===== src/rtl/rs_issue_scheduler_if.sv =====
// Handshake and status bundle between the decoder/stations side (master)
// and the reservation-station issue scheduler (slave).
interface rs_issue_scheduler_if #(
  parameter int NUM_ENTRIES = 4,
  parameter int IDX_WIDTH   = 2
);
  logic                   flush;
  logic                   dispatch_valid;
  logic                   dispatch_ready;
  logic                   alloc_we;
  logic [IDX_WIDTH-1:0]   alloc_idx;
  logic [NUM_ENTRIES-1:0] entry_ready;
  logic                   issue_valid;
  logic [IDX_WIDTH-1:0]   issue_idx;
  logic                   issue_ready;
  logic                   clear_en;
  logic [IDX_WIDTH-1:0]   clear_idx;
  logic [IDX_WIDTH:0]     occupancy;
  logic                   empty;
  logic                   full;

  modport master (
    output flush, dispatch_valid, entry_ready, issue_ready,
    input  dispatch_ready, alloc_we, alloc_idx, issue_valid, issue_idx,
           clear_en, clear_idx, occupancy, empty, full
  );

  modport slave (
    input  flush, dispatch_valid, entry_ready, issue_ready,
    output dispatch_ready, alloc_we, alloc_idx, issue_valid, issue_idx,
           clear_en, clear_idx, occupancy, empty, full
  );
endinterface


===== src/rtl/rs_issue_scheduler.sv =====
// Reservation-station allocator and oldest-first issue selector.
// State is a busy bit plus an age rank per entry; all outputs are combinational.
module rs_issue_scheduler #(
  parameter int NUM_ENTRIES = 4,
  parameter int IDX_WIDTH   = 2
) (
  input  logic                 clock,
  input  logic                 reset,
  rs_issue_scheduler_if.slave  bus
);

  logic [NUM_ENTRIES-1:0] busy_q, busy_d;
  logic [IDX_WIDTH-1:0]   rank_q [NUM_ENTRIES];
  logic [IDX_WIDTH-1:0]   rank_d [NUM_ENTRIES];

  logic [IDX_WIDTH:0]     occ;
  logic                   full_w;
  logic                   alloc_found;
  logic [IDX_WIDTH-1:0]   alloc_idx_w;
  logic                   sel_found;
  logic [IDX_WIDTH-1:0]   sel_idx;
  logic [IDX_WIDTH-1:0]   sel_rank;
  logic                   dispatch_ready_w;
  logic                   dispatch_fire;
  logic                   issue_valid_w;
  logic                   issue_fire;
  logic [IDX_WIDTH-1:0]   new_rank;

  always_comb begin
    occ = '0;
    for (int unsigned i = 0; i < NUM_ENTRIES; i++) begin
      occ = occ + {{IDX_WIDTH{1'b0}}, busy_q[IDX_WIDTH'(i)]};
    end
  end

  assign full_w = (occ == (IDX_WIDTH+1)'(NUM_ENTRIES));

  // Lowest free index, from registered busy bits only: a slot freed by an
  // issue this cycle becomes allocatable on the following cycle.
  always_comb begin
    alloc_found = 1'b0;
    alloc_idx_w = '0;
    for (int unsigned i = 0; i < NUM_ENTRIES; i++) begin
      if (!busy_q[IDX_WIDTH'(i)] && !alloc_found) begin
        alloc_found = 1'b1;
        alloc_idx_w = IDX_WIDTH'(i);
      end
    end
  end

  // Oldest busy and ready entry. Ranks never change without an issue, so the
  // selection stays put under backpressure unless an older entry wakes up.
  always_comb begin
    sel_found = 1'b0;
    sel_idx   = '0;
    sel_rank  = '0;
    for (int unsigned i = 0; i < NUM_ENTRIES; i++) begin
      if (busy_q[IDX_WIDTH'(i)] && bus.entry_ready[IDX_WIDTH'(i)] &&
          (!sel_found || (rank_q[IDX_WIDTH'(i)] < sel_rank))) begin
        sel_found = 1'b1;
        sel_idx   = IDX_WIDTH'(i);
        sel_rank  = rank_q[IDX_WIDTH'(i)];
      end
    end
  end

  assign dispatch_ready_w = !full_w && !bus.flush && !reset;
  assign dispatch_fire    = bus.dispatch_valid && dispatch_ready_w;
  assign issue_valid_w    = sel_found && !bus.flush && !reset;
  assign issue_fire       = issue_valid_w && bus.issue_ready;
  assign new_rank         = IDX_WIDTH'(occ - {{IDX_WIDTH{1'b0}}, issue_fire});

  always_comb begin
    busy_d = busy_q;
    for (int unsigned i = 0; i < NUM_ENTRIES; i++) begin
      rank_d[IDX_WIDTH'(i)] = rank_q[IDX_WIDTH'(i)];
    end
    if (reset || bus.flush) begin
      busy_d = '0;
      for (int unsigned i = 0; i < NUM_ENTRIES; i++) begin
        rank_d[IDX_WIDTH'(i)] = '0;
      end
    end else begin
      for (int unsigned i = 0; i < NUM_ENTRIES; i++) begin
        if (issue_fire && (IDX_WIDTH'(i) == sel_idx)) begin
          busy_d[IDX_WIDTH'(i)] = 1'b0;
          rank_d[IDX_WIDTH'(i)] = '0;
        end else if (issue_fire && busy_q[IDX_WIDTH'(i)] &&
                     (rank_q[IDX_WIDTH'(i)] > sel_rank)) begin
          rank_d[IDX_WIDTH'(i)] = rank_q[IDX_WIDTH'(i)] - 1'b1;
        end
      end
      // The allocated slot is never busy, so it cannot collide with the issuer.
      if (dispatch_fire) begin
        busy_d[alloc_idx_w] = 1'b1;
        rank_d[alloc_idx_w] = new_rank;
      end
    end
  end

  always_ff @(posedge clock) begin
    busy_q <= busy_d;
    for (int unsigned i = 0; i < NUM_ENTRIES; i++) begin
      rank_q[IDX_WIDTH'(i)] <= rank_d[IDX_WIDTH'(i)];
    end
  end

  assign bus.dispatch_ready = dispatch_ready_w;
  assign bus.alloc_we       = dispatch_fire;
  assign bus.alloc_idx      = alloc_idx_w;
  assign bus.issue_valid    = issue_valid_w;
  assign bus.issue_idx      = issue_valid_w ? sel_idx : '0;
  assign bus.clear_en       = issue_fire;
  assign bus.clear_idx      = issue_valid_w ? sel_idx : '0;
  assign bus.occupancy      = occ;
  assign bus.empty          = (occ == '0);
  assign bus.full           = full_w;

  // Busy ranks must be a permutation of 0..occupancy-1.
  always_ff @(posedge clock) begin
    if (!reset) begin
      for (int unsigned i = 0; i < NUM_ENTRIES; i++) begin
        if (busy_q[IDX_WIDTH'(i)]) begin
          assert ({1'b0, rank_q[IDX_WIDTH'(i)]} < occ)
            else $error("rank out of range at entry %0d", i);
          for (int unsigned j = i + 1; j < NUM_ENTRIES; j++) begin
            if (busy_q[IDX_WIDTH'(j)]) begin
              assert (rank_q[IDX_WIDTH'(i)] != rank_q[IDX_WIDTH'(j)])
                else $error("duplicate rank at entries %0d and %0d", i, j);
            end
          end
        end
      end
    end
  end

endmodule


===== src/flat_wrapper.sv =====
// flat-port wrapper written by rule: the top's interface ports become plain ports
module rs_issue_scheduler_flat 
#(
  parameter int NUM_ENTRIES = 4,
  parameter int IDX_WIDTH   = 2
)
  (clock, reset, bus_flush, bus_dispatch_valid, bus_entry_ready, bus_issue_ready, bus_dispatch_ready, bus_alloc_we, bus_alloc_idx, bus_issue_valid, bus_issue_idx, bus_clear_en, bus_clear_idx, bus_occupancy, bus_empty, bus_full);
  rs_issue_scheduler_if #(.NUM_ENTRIES(NUM_ENTRIES), .IDX_WIDTH(IDX_WIDTH)) bus_i ();
  input  logic clock;
  input  logic reset;
  input wire logic [$bits(bus_i.flush)-1:0] bus_flush;
  input wire logic [$bits(bus_i.dispatch_valid)-1:0] bus_dispatch_valid;
  input wire logic [$bits(bus_i.entry_ready)-1:0] bus_entry_ready;
  input wire logic [$bits(bus_i.issue_ready)-1:0] bus_issue_ready;
  output wire logic [$bits(bus_i.dispatch_ready)-1:0] bus_dispatch_ready;
  output wire logic [$bits(bus_i.alloc_we)-1:0] bus_alloc_we;
  output wire logic [$bits(bus_i.alloc_idx)-1:0] bus_alloc_idx;
  output wire logic [$bits(bus_i.issue_valid)-1:0] bus_issue_valid;
  output wire logic [$bits(bus_i.issue_idx)-1:0] bus_issue_idx;
  output wire logic [$bits(bus_i.clear_en)-1:0] bus_clear_en;
  output wire logic [$bits(bus_i.clear_idx)-1:0] bus_clear_idx;
  output wire logic [$bits(bus_i.occupancy)-1:0] bus_occupancy;
  output wire logic [$bits(bus_i.empty)-1:0] bus_empty;
  output wire logic [$bits(bus_i.full)-1:0] bus_full;
  assign bus_i.flush = bus_flush;
  assign bus_i.dispatch_valid = bus_dispatch_valid;
  assign bus_i.entry_ready = bus_entry_ready;
  assign bus_i.issue_ready = bus_issue_ready;
  assign bus_dispatch_ready = bus_i.dispatch_ready;
  assign bus_alloc_we = bus_i.alloc_we;
  assign bus_alloc_idx = bus_i.alloc_idx;
  assign bus_issue_valid = bus_i.issue_valid;
  assign bus_issue_idx = bus_i.issue_idx;
  assign bus_clear_en = bus_i.clear_en;
  assign bus_clear_idx = bus_i.clear_idx;
  assign bus_occupancy = bus_i.occupancy;
  assign bus_empty = bus_i.empty;
  assign bus_full = bus_i.full;
  rs_issue_scheduler #(.NUM_ENTRIES(NUM_ENTRIES), .IDX_WIDTH(IDX_WIDTH)) u_core (.clock(clock), .reset(reset), .bus(bus_i));
endmodule

===== config.mk =====
export PLATFORM = ihp-sg13g2
export DESIGN_NAME = rs_issue_scheduler_flat
export DESIGN_NICKNAME = d
export VERILOG_FILES = /design/src/rtl/rs_issue_scheduler_if.sv /design/src/rtl/rs_issue_scheduler.sv /design/src/flat_wrapper.sv
export SDC_FILE = /design/constraint.sdc
export NUM_CORES = 1
export LEC_CHECK = 0
export BUFFER_PORTS_ARGS = -buffer_cell sg13g2_buf_2
export CORE_UTILIZATION = 45
export DETAILED_ROUTE_END_ITERATION = 10
export PLACE_DENSITY_LB_ADDON = 0.1
export SLEW_MARGIN = 5
export SYNTH_ARGS = -nofsm -noshare
export SYNTH_HDL_FRONTEND = slang
export SYNTH_SLANG_ARGS = --single-unit

===== constraint.sdc =====
create_clock -name clock -period 1.5 [get_ports clock]
set_input_delay 0.15 -clock clock [delete_from_list [all_inputs] [get_ports clock]]
set_output_delay 0.15 -clock clock [all_outputs]
set_load 0.01 [all_outputs]

==> results of run 1 <==
[cells by family (layout without fill, tap and decap cells)]
group,count (synthesis),in the layout,synth area share
xor gates and xnor gates,5,5,0.0334
AOI/OAI and AO/OA,45,45,0.214
other,1,12,0.00334
buffers and inverters,19,66,0.0778
DFF,12,12,0.271
muxes,1,1,0.00836
and+or+nand+nor,99,99,0.392
[stage by stage]
stage	total power, µW	hold slack [ns]	util	setup WS [ns]	TNS [ns]
after floorplan	476	0.254	-	-0.0217	-0.0433
after global placement	493	0.326	0.524	0.0151	0
after detailed placement	494	0.330	0.524	-0.0336	-0.0336
after CTS	601	0.136	0.546	-0.000824	-0.000824
after global routing	617	0.137	0.566	-0.163	-1.63
final	597	0.145	0.566	-0.0291	-0.0459
[cells in the mapped netlist (all sizes together)]
library cell	n
tiehi	1
a21oi	16
nand2b	10
nand2	20
a22oi	6
a221oi	5
xnor2	3
o21ai	13
nor3	13
nor2	21
or2	5
mux2	1
a21o	5
and2	10
buf	7
inv	12
xor2	2
nand3b	3
nor2b	8
and3	2
nand3	2
nand4	5
dfrbpq	12
[power by group through the flow]
stage	Clock, µW	Sequential (µW)	Combinational [µW]
finish	108	433	55.0
global route	123	432	61.6
CTS	115	433	53.1
detailed placement	0	442	52.0
global placement	0	442	51.2
floorplan	0	442	34.7
[layout by cell type, fill, tap and decap left out]
cell	count
sg13g2_buf_1	25
sg13g2_and3_1	2
sg13g2_nor2_1	20
sg13g2_inv_1	12
sg13g2_or2_1	5
sg13g2_nand3b_1	3
sg13g2_xor2_1	2
sg13g2_tiehi	12
sg13g2_nor2_2	1
sg13g2_nand2b_1	10
sg13g2_nor3_1	13
sg13g2_a21oi_1	11
sg13g2_and2_2	3
sg13g2_nand2_2	2
sg13g2_nand3_1	2
sg13g2_a221oi_1	5
sg13g2_nor2b_1	7
sg13g2_xnor2_1	3
sg13g2_buf_2	28
sg13g2_a21oi_2	5
sg13g2_a22oi_1	6
sg13g2_o21ai_1	13
sg13g2_nand4_1	5
sg13g2_buf_8	1
sg13g2_a21o_2	1
sg13g2_nand2_1	18
sg13g2_mux2_1	1
sg13g2_a21o_1	4
sg13g2_nor2b_2	1
sg13g2_and2_1	7
sg13g2_dfrbpq_2	4
sg13g2_dfrbpq_1	8
[area by class of cell]
class                           count  area [µm²]
Clock buffer                        3        27.2
Fill cell                         281        2040
Inverter                           12        65.3
Multi-Input combinational cell    150        1460
Sequential cell                    12         595
Tie cell                           12        87.1
Timing Repair Buffer               51         432
[registers in the layout (all words and copies together) (netlist names)]
| name | cells |
|---|---|
| u_core.busy_q | 4 |
| u_core.rank_q | 8 |
[layer usage]
layer / wire length (µm) / global-route usage
Metal5: 0 / 0
Metal3: 2280 / 0.100
Metal2: 2520 / 0.181
Metal4: 290 / 0
[critical path, delay by kind of cell (launching register included)]
family	cells	cell delay, ns
flops	1	0.22
buf+inv	2	0.20
compound gates	4	0.59
simple gates	4	0.39
[path summary, 6_finish.rpt]
path / slack [ns] / endpoint / depth (start not counted)
worst max-delay path: -0.03 / u_core.rank_q[3][0] / 10
worst min-delay path: 0.15 / u_core.busy_q[0] / 3
worst max register to register: -0.03 / u_core.rank_q[3][0] / 10
worst min register to register: 0.42 / u_core.busy_q[3] / 2
[repair_timing]
| action | 4_1_cts | 5_1_grt |
|---|---|---|
| resized for setup | 9 | 12 |
| setup buffers | 7 | 8 |
| pin swaps | 7 | 18 |
| endpoints found under the setup margin | 8 | 17 |
==> summary.txt, run 1 <==
Share of power burned in registers - 0.727
Number of warnings printed during yosys synthesis - 1
Cell types occupying the most area after synthesis - sg13g2_dfrbpq_1 (27%), sg13g2_nor2_1 (7.0%), sg13g2_a21oi_1 (6.7%), sg13g2_nand2_1 (6.7%), sg13g2_nor3_1 (5.4%)
TritonCTS clock tree - built
Cts bufs inserted - 3
Arrival time at the worst endpoint - 1.58 ns
Register area share after synthesis - 0.271
Remaining antenna violation count after routing - 0
Failing checks - setup timing
Share of total power in the clock network - 0.181
Worst setup startpoint - u_core.busy_q[0]
Die area - 0.0109 mm²
Average size of a mapped cell - 11.9 µm²
Post-route setup slack - -0.0291 ns
Peak per-stage delay on the critical path - 0.22 ns
Ratio of cells with drive above 1 in the final layout - 0.192
Via count of the first global-routing pass - 1,406
GR Overflow Total - 0
Cells after Synth - 182
CTS max path bufs - 2
Number of clock sinks - 12
Pin count of the biggest net entering global routing - 9
Area of the core region - 0.00470 mm²
First-pass GRT wire length - 8.33 mm
Crit path capture type - register
Post-synthesis instance area - 0.00217 mm²
Data required time at the worst endpoint - 1.55 ns
Antenna diode count - 0
Post-route DRC violation count - 0
Post-Layout Inst Area - 0.00266 mm²
Period utilization - 1.02
Layout Area Growth over Synthesis - 22.7%
Vias per std cell - 6.04
Post-synth top area share - 0.271
Max-fanout violation count - 0
Starting Density - 0.461
Row count - 18
Clock-pin slew of the registers on the worst-case setup and hold paths - 0.07 ns
Most common cell on crit path - sg13g2_a221oi_1
Worst hold-check path type - in2reg
Worst-Skew Late Latency - 0.17 ns
Per-cell routed wire length - 21.2 µm
Number of placed instances, taps included - 224
Number of setup violations in the final report - 3
Clock period minus worst slack - 1.53 ns
Origin of the worst min-delay path - bus_dispatch_valid
Kind of start point of the critical path - register
Total count of hold-check failures in the final report - 0
Status - finished with violations
Worst-path cell with the longest stage delay - sg13g2_dfrbpq_2
Well-tap cell count - 0
GPL Wtd Cong - 0.582
Worst slew margin relative to its limit - 0.906
Fraction of power spent switching nets - 0.173
Cells along the critical path - and2_2, and2_1, a221oi_1, a221oi_1, buf_2, buf_8, o21ai_1, nand4_1, a221oi_1, nor3_1
Number of antenna violations at the first check in global routing - 0
Final non-filler cell total - 240
Setup repair after global routing missed its margin - true
Die Y-Extent - 104 µm
First-iteration detailed-routing DRC count - 113
Worst setup path class - reg2reg
Die width - 104 µm
Switching power summed over all nets - 103 µW
R2R Path Start - u_core.busy_q[0]
CTS root buffer - sg13g2_buf_2
Worst ir drop on vdd - 2220 µV
Post-synth cell types - 25
Post-detailed-routing wire length - 5.09 mm
Leak pwr - 0.138 µW
Power per standard cell area - 224 mW/mm²
Part of the power in combinational logic - 0.092
Number of max-cap violations - 0
Number of buffers added on ports - 23
Post-layout nets - 251
F_max - 654 MHz
Library cell occupying the most area in the post-synthesis netlist - sg13g2_dfrbpq_1
#FFs+latches synth - 12
Count of final max-slew check failures - 0
Number of top-level design ports - 24
Clock skew after layout - 0.00141 ns
Total of hold buffers inserted after clock tree synthesis - 0
Total Routing Usage GR - 0.0678
Half-perimeter wire length after placement - 4.15 mm
H-tree lvl count - 1
Largest driver fanout on the critical path - 4
Standard cell area after detailed placement - 0.00246 mm²
Power Internal - 494 µW
Count of vias placed by the detailed router - 1,450
Actual slew at the worst max-slew pin - 0.236 ns
Count of TritonRoute iterations in the first routing pass - 4
Power figures use the tool's default switching activity.
==> inputs of run 2 (changes only) <==
Settings changed: CORE_ASPECT_RATIO from default to 0.7, CORE_UTILIZATION 45 to 25, GPL_ROUTABILITY_DRIVEN from default to 0, SKIP_CTS_REPAIR_TIMING from default to 1.
==> run 2 against run 1 <==
  * The flow still finishes with violations (setup timing)
  * Via count down 1.0%
  * Critical path depth shrank 2
  * Setup slack worse by 0.023 ns
  * Clock power rose by 38%
  * Total power up 8.0%
  * Sequential power barely moved
  * Non-clock buffer count rose by 9
  * Final cell count rose by 3.8%
  * Combinational power rose by 6.9%
  * Global-route usage fell by 2.1 points
  * Critical path type is now reg2out
  * Largest cell class unchanged
==> summary.txt, run 2 (same netlist as run 1, synthesis figures left out) <==
Antenna diode count - 0 (unchanged)
H-tree lvl count - 1 (unchanged)
Top register by number of flip-flops - u_core.rank_q
Most common cell after layout, fill and taps aside - sg13g2_buf_1
Post-layout nets - 260 (+3.6%)
Per-cell routed wire length - 22.4 µm (+5.6%)
Count of vias placed by the detailed router - 1,435 (-1.0%)
Largest driver fanout on the critical path - 5 (+1)
Die width - 146 µm (+40%)
Period utilization - 1.03 (+0.0155)
GR Overflow Total - 0 (unchanged)
First-iteration detailed-routing DRC count - 74 (-35%)
Number of max-cap violations - 0 (unchanged)
Leak pwr - 0.357 µW (+160%)
First-pass GRT wire length - 8.78 mm (+5.4%)
Worst r2r dst - u_core.rank_q[1][1]
Failing checks - setup timing
Max-fanout violation count - 0 (unchanged)
Post-place setup slack - -0.0172 ns (+0.0163 ns)
Cts bufs inserted - 3 (unchanged)
Number of setup violations in the final report - 8 (+5)
Starting Density - 0.259 (-0.203)
R2R Path Start - u_core.busy_q[1]
Largest registers - u_core.rank_q x8, u_core.busy_q x4
Ratio of cells with drive above 1 in the final layout - 0.185 (-0.00693)
Actual slew at the worst max-slew pin - 0.256 ns (+0.0201 ns)
End point of the worst hold path - u_core.busy_q[0]
Worst setup path class - reg2out
Kind of start point of the critical path - register
Clock skew after layout - 0.00181 ns (+0.000397 ns)
Number of cells on the worst hold path - 3 (unchanged)
Count of final max-slew check failures - 0 (unchanged)
Half-perimeter wire length after placement - 4.59 mm (+11%)
Row count - 20 (+2)
Reg2reg path depth - 9 (-1)
Pin count of the biggest net entering global routing - 9 (unchanged)
Data required time at the worst endpoint - 1.35 ns (-0.20 ns)
Remaining antenna violation count after routing - 0 (unchanged)
Total count of hold-check failures in the final report - 0 (unchanged)
Number of buffers added on ports - 23 (unchanged)
Via count of the first global-routing pass - 1,454 (+3.4%)
Crit path capture type - output pin
Setup repair after global routing missed its margin - true
Post-route DRC violation count - 0 (unchanged)
Total Routing Usage GR - 0.0468 (-0.0210)
Vias per std cell - 5.76 (-4.6%)
Setup_tns - -0.296 ns (-0.250 ns)
Most frequent cells in the layout - sg13g2_buf_1 (34), sg13g2_buf_2 (26), sg13g2_nor2_1 (20), sg13g2_nand2_1 (18), sg13g2_o21ai_1 (13)
Layout Area Growth over Synthesis - 26.1%
CTS max path bufs - 2 (unchanged)
Origin of the worst min-delay path - bus_dispatch_valid
Post-Layout Inst Area - 0.00274 mm² (+2.8%)
Number of top-level design ports - 24 (unchanged)
Power per standard cell area - 235 mW/mm² (+5.1%)
Number of antenna violations at the first check in global routing - 0 (unchanged)
Number of flip-flops in the largest register - 8 (unchanged)
Worst slew margin relative to its limit - 0.898 (-0.00802)
Die area - 0.0165 mm² (+52%)
Worst ir drop on vdd - 1740 µV (-21%)
Flop2flop setup slack - -0.04 ns (about the same)
Worst-Skew Late Latency - 0.17 ns (about the same)
Well-tap cell count - 0 (unchanged)
Post-detailed-routing wire length - 5.58 mm (+9.6%)
CTS root buffer - sg13g2_buf_4
TritonCTS clock tree - built
Post-route setup slack - -0.0524 ns (-0.0232 ns)
Status - finished with violations
Arrival time at the worst endpoint - 1.40 ns (-0.18 ns)
Worst hold-check path type - in2reg
Clock period minus worst slack - 1.55 ns (+0.0232 ns)
Standard cell area after detailed placement - 0.00257 mm² (+4.4%)
Die Y-Extent - 113 µm (+8.1%)
Count of TritonRoute iterations in the first routing pass - 4 (unchanged)
Number of clock sinks - 12 (unchanged)
F_max - 644 MHz (-1.5%)
Clock-pin slew of the registers on the worst-case setup and hold paths - 0.05 ns (-0.02 ns)
Area of the core region - 0.00838 mm² (+78%)
-- run 2: cell count changes in the layout (fill, tap and decap cells not counted), sizes merged --
cell / before / now
buf: 54 / 63
-- run 2: layout make-up --
cell class	instances	area (µm²)
Fill cell	600	5650
Clock buffer	3	43.5
Inverter	12	65.3
Multi-Input combinational cell	150	1460
Tie cell	12	87.1
Sequential cell	12	595
Timing Repair Buffer	60	483
-- run 2: worst max path at each step --
| stage | startpoint | endpoint | depth (start not counted) |
|---|---|---|---|
| 2_1_floorplan | u_core.busy_q[0] | bus_issue_idx[0] | 9 |
| 3_3_place_gp | u_core.busy_q[1] | u_core.rank_q[3][0] | 9 |
| 3_5_place_dp | u_core.busy_q[1] | u_core.rank_q[3][0] | 9 |
| 4_1_cts | u_core.busy_q[1] | bus_clear_idx[1] | 8 |
| 5_1_grt | u_core.busy_q[1] | u_core.rank_q[1][1] | 9 |
| 6_report | u_core.busy_q[1] | bus_clear_idx[1] | 8 |
-- run 2: routing by layer --
metal | vias up | wire length, µm | track usage
Metal2 | 662 | 2560 | 0.101
Metal3 | 14 | 2990 | 0.0878
Metal4 | 0 | 28 | 0
Metal5 | - | 0 | 0
Metal1 | 759 | - | -
-- run 2: through the flow --
stage | power (µW) | hold slack [ns] | instances | util
finish | 644 | 0.173 | 249 | 0.326
global route | 672 | 0.164 | 249 | 0.326
CTS | 649 | 0.171 | 242 | 0.312
detailed placement | 498 | 0.363 | 239 | 0.307
global placement | 499 | 0.371 | 239 | 0.307
floorplan | 476 | 0.254 | 193 | -
-- run 2: worst max-delay path, cell delays in order, from the launching register on --
cell and delay (ns):
sg13g2_dfrbpq_2 0.21, sg13g2_a22oi_1 0.11, sg13g2_nand2b_1 0.11, sg13g2_nand4_1 0.10
sg13g2_a221oi_1 0.26, sg13g2_o21ai_1 0.12, sg13g2_and2_2 0.14, sg13g2_a21oi_2 0.07
sg13g2_buf_2 0.11
-- run 2: where the power goes --
part           internal (µW)  total, µW  switching, µW
clock network           73.9        149           75.3
logic                   23.6       58.8           35.2
registers                435        436           1.51
==> inputs of run 3 (changes only) <==
Settings changed: CORE_ASPECT_RATIO 0.7 to default, CORE_UTILIZATION 25 to 52.
==> run 3 against run 2 <==
  * The run still ends with setup timing unresolved
  * Wire length fell by 7.3%
  * Final cell count fell by 5.6%
  * Clock skew rose by 0.0066 ns
  * Die area fell by 40%
  * Clock power fell by 24%
  * Total power fell by 6.9%
  * Flip-flop and latch count did not move
  * Hold slack got worse by 0.0035 ns
  * Critical path type is now reg2reg
==> summary.txt, run 3 (same netlist as run 1, synthesis figures left out) <==
Leak pwr - 0.0855 µW (-76%)
Share of total power in the clock network - 0.188 (-0.044)
Data required time at the worst endpoint - 1.56 ns (+0.21 ns)
Die area - 0.00992 mm² (-40%)
Worst setup path class - reg2reg
TritonCTS clock tree - built
Reg2reg path depth - 9 (unchanged)
Worst slew margin relative to its limit - 0.894 (-0.00400)
Post-route setup slack - -0.0290 ns (+0.0233 ns)
Part of the power in combinational logic - 0.091 (about the same)
Die Y-Extent - 99.6 µm (-12%)
Largest registers - u_core.rank_q x8, u_core.busy_q x4
Peak per-stage delay on the critical path - 0.22 ns (-0.04 ns)
Die width - 99.6 µm (-32%)
CTS root buffer - sg13g2_buf_2
Row count - 16 (-20%)
H-tree lvl count - 1 (unchanged)
Area of the core region - 0.00389 mm² (-54%)
Power per standard cell area - 229 mW/mm² (-2.6%)
Flop2flop setup slack - -0.03 ns (about the same)
Share of power burned in registers - 0.721 (+0.044)
Antenna diode count - 0 (unchanged)
Remaining antenna violation count after routing - 0 (unchanged)
Post-detailed-routing wire length - 5.17 mm (-7.3%)
Worst r2r dst - u_core.rank_q[1][0]
Total count of hold-check failures in the final report - 0 (unchanged)
Number of top-level design ports - 24 (unchanged)
End point of the worst hold path - u_core.busy_q[0]
Period utilization - 1.02 (-0.0156)
Clock period minus worst slack - 1.53 ns (-0.0233 ns)
Worst hold-check path type - in2reg
Status - finished with violations
Count of final max-slew check failures - 0 (unchanged)
Clock-pin slew of the registers on the worst-case setup and hold paths - 0.08 ns (+0.03 ns)
Kind of start point of the critical path - register
Power Internal - 492 µW (-7.4%)
Cts bufs inserted - 3 (unchanged)
GR Overflow Total - 0 (unchanged)
Total Routing Usage GR - 0.0703 (+0.0235)
Most frequent cells in the layout - sg13g2_buf_2 (31), sg13g2_nor2_1 (21), sg13g2_nand2_1 (17), sg13g2_buf_1 (17)
# fillers - 235 (-61%)
R2R Path Start - u_core.rank_q[1][1]
Switching power summed over all nets - 107 µW (-4.1%)
Pin count of the biggest net entering global routing - 9 (unchanged)
Count of vias placed by the detailed router - 1,404 (-2.2%)
Ratio of cells with drive above 1 in the final layout - 0.191 (+0.00675)
Arrival time at the worst endpoint - 1.59 ns (+0.19 ns)
Standard cell area after detailed placement - 0.00244 mm² (-5.0%)
Per-cell routed wire length - 22.0 µm (-1.8%)
Worst ir drop on vdd - 2550 µV (+46%)
Post-route DRC violation count - 0 (unchanged)
Most common cell after layout, fill and taps aside - sg13g2_buf_2
Cells along the critical path - nand3b_1, a21oi_2, nor3_1, a221oi_1, buf_2, a21o_1, a221oi_1, o21ai_1, and2_1
F_max - 654 MHz (+1.5%)
Count of TritonRoute iterations in the first routing pass - 4 (unchanged)
Number of max-cap violations - 0 (unchanged)
Number of clock sinks - 12 (unchanged)
Number of antenna violations at the first check in global routing - 0 (unchanged)
Actual slew at the worst max-slew pin - 0.266 ns (+0.0100 ns)
Fraction of power spent switching nets - 0.179 (+0.00527)
Failing checks - setup timing
Combined area of the multi-input logic cells - 0.00144 mm² (-1.6%)
Crit path capture type - register
Origin of the worst min-delay path - bus_dispatch_valid
Max-fanout violation count - 0 (unchanged)
Final non-filler cell total - 235 (-5.6%)
Starting Density - 0.558 (+0.299)
Number of placed instances, taps included - 221 (-7.5%)
Clock skew after layout - 0.00841 ns (+0.00660 ns)
Number of flip-flops in the largest register - 8 (unchanged)
Number of cells on the worst hold path - 3 (unchanged)
Most common cell on crit path - sg13g2_a221oi_1
Number of buffers added on ports - 23 (unchanged)
CTS max path bufs - 2 (unchanged)
Layout Area Growth over Synthesis - 20.5%
Top register by number of flip-flops - u_core.rank_q
Reg area - 593 µm² (-0.30%)
Well-tap cell count - 0 (unchanged)
Number of setup violations in the final report - 7 (-1)
Via count of the first global-routing pass - 1,288 (-11%)
Setup repair after global routing missed its margin - true
Vias per std cell - 5.97 (+3.7%)
Largest driver fanout on the critical path - 5 (unchanged)
Post-Layout Inst Area - 0.00261 mm² (-4.4%)
Worst-Skew Late Latency - 0.18 ns (about the same)
Post-layout nets - 246 (-5.4%)
Half-perimeter wire length after placement - 3.96 mm (-14%)
Worst-path cell with the longest stage delay - sg13g2_dfrbpq_1
First-pass GRT wire length - 7.65 mm (-13%)
First-iteration detailed-routing DRC count - 106 (+43%)
==> run 3: through the flow <==
stage	setup WS, ns	utilization	hold slack [ns]	TNS (ns)	total power [µW]
detailed placement	-0.0556	0.628	0.354	-0.241	494
global route	-0.120	0.672	0.150	-1.07	620
finish	-0.0290	0.672	0.169	-0.133	600
CTS	-0.227	0.635	0.158	-1.29	598
global placement	-0.0477	0.628	0.359	-0.109	493
floorplan	-0.0217	-	0.254	-0.0433	476
==> run 3: layer usage <==
| metal | track usage | routed length, µm | part of all wire | up-vias |
|---|---|---|---|---|
| Metal5 | 0 | 0 | 0 | - |
| Metal4 | 0 | 263 | 0.051 | 0 |
| Metal3 | 0.111 | 2320 | 0.45 | 47 |
| Metal2 | 0.179 | 2580 | 0.50 | 629 |
| Metal1 | - | - | - | 728 |
==> run 3: cell type report <==
cell class | instances | share of cell area
clock buffers | 3 | 0.0104
multi-input cells | 150 | 0.550
repair buffers | 46 | 0.153
inverters | 12 | 0.0257
tie cells | 12 | 0.0333
flip-flops and latches | 12 | 0.227
==> run 3: critical path, delay by kind of cell (launching register included) <==
family | cells | cell delay (ns)
AND/OR/NAND/NOR | 3 | 0.38
AO/OA/AOI/OAI | 5 | 0.66
buffers and inverters | 1 | 0.15
flip-flops | 1 | 0.22
==> run 3: worst max path at each step <==
| stage | cells past startpoint | from | to | slack (ns) |
|---|---|---|---|---|
| after floorplan | 9 | u_core.busy_q[0] | bus_issue_idx[0] | -0.02 |
| after global routing | 9 | u_core.rank_q[1][1] | u_core.rank_q[1][0] | -0.12 |
| after detailed placement | 9 | u_core.busy_q[1] | u_core.rank_q[1][1] | -0.06 |
| after global placement | 10 | bus_entry_ready[0] | u_core.rank_q[1][1] | -0.05 |
| final | 9 | u_core.rank_q[1][1] | u_core.rank_q[1][0] | -0.03 |
| after CTS | 8 | u_core.busy_q[1] | bus_issue_idx[0] | -0.23 |
==> run 3: power by group through the flow <==
stage,sequential [µW],combinational [µW],clock (µW)
after floorplan,442,34.7,0
after global placement,441,51.2,0
after detailed placement,442,52.4,0
after CTS,432,52.6,114
after global routing,431,61.0,127
final,432,54.7,113
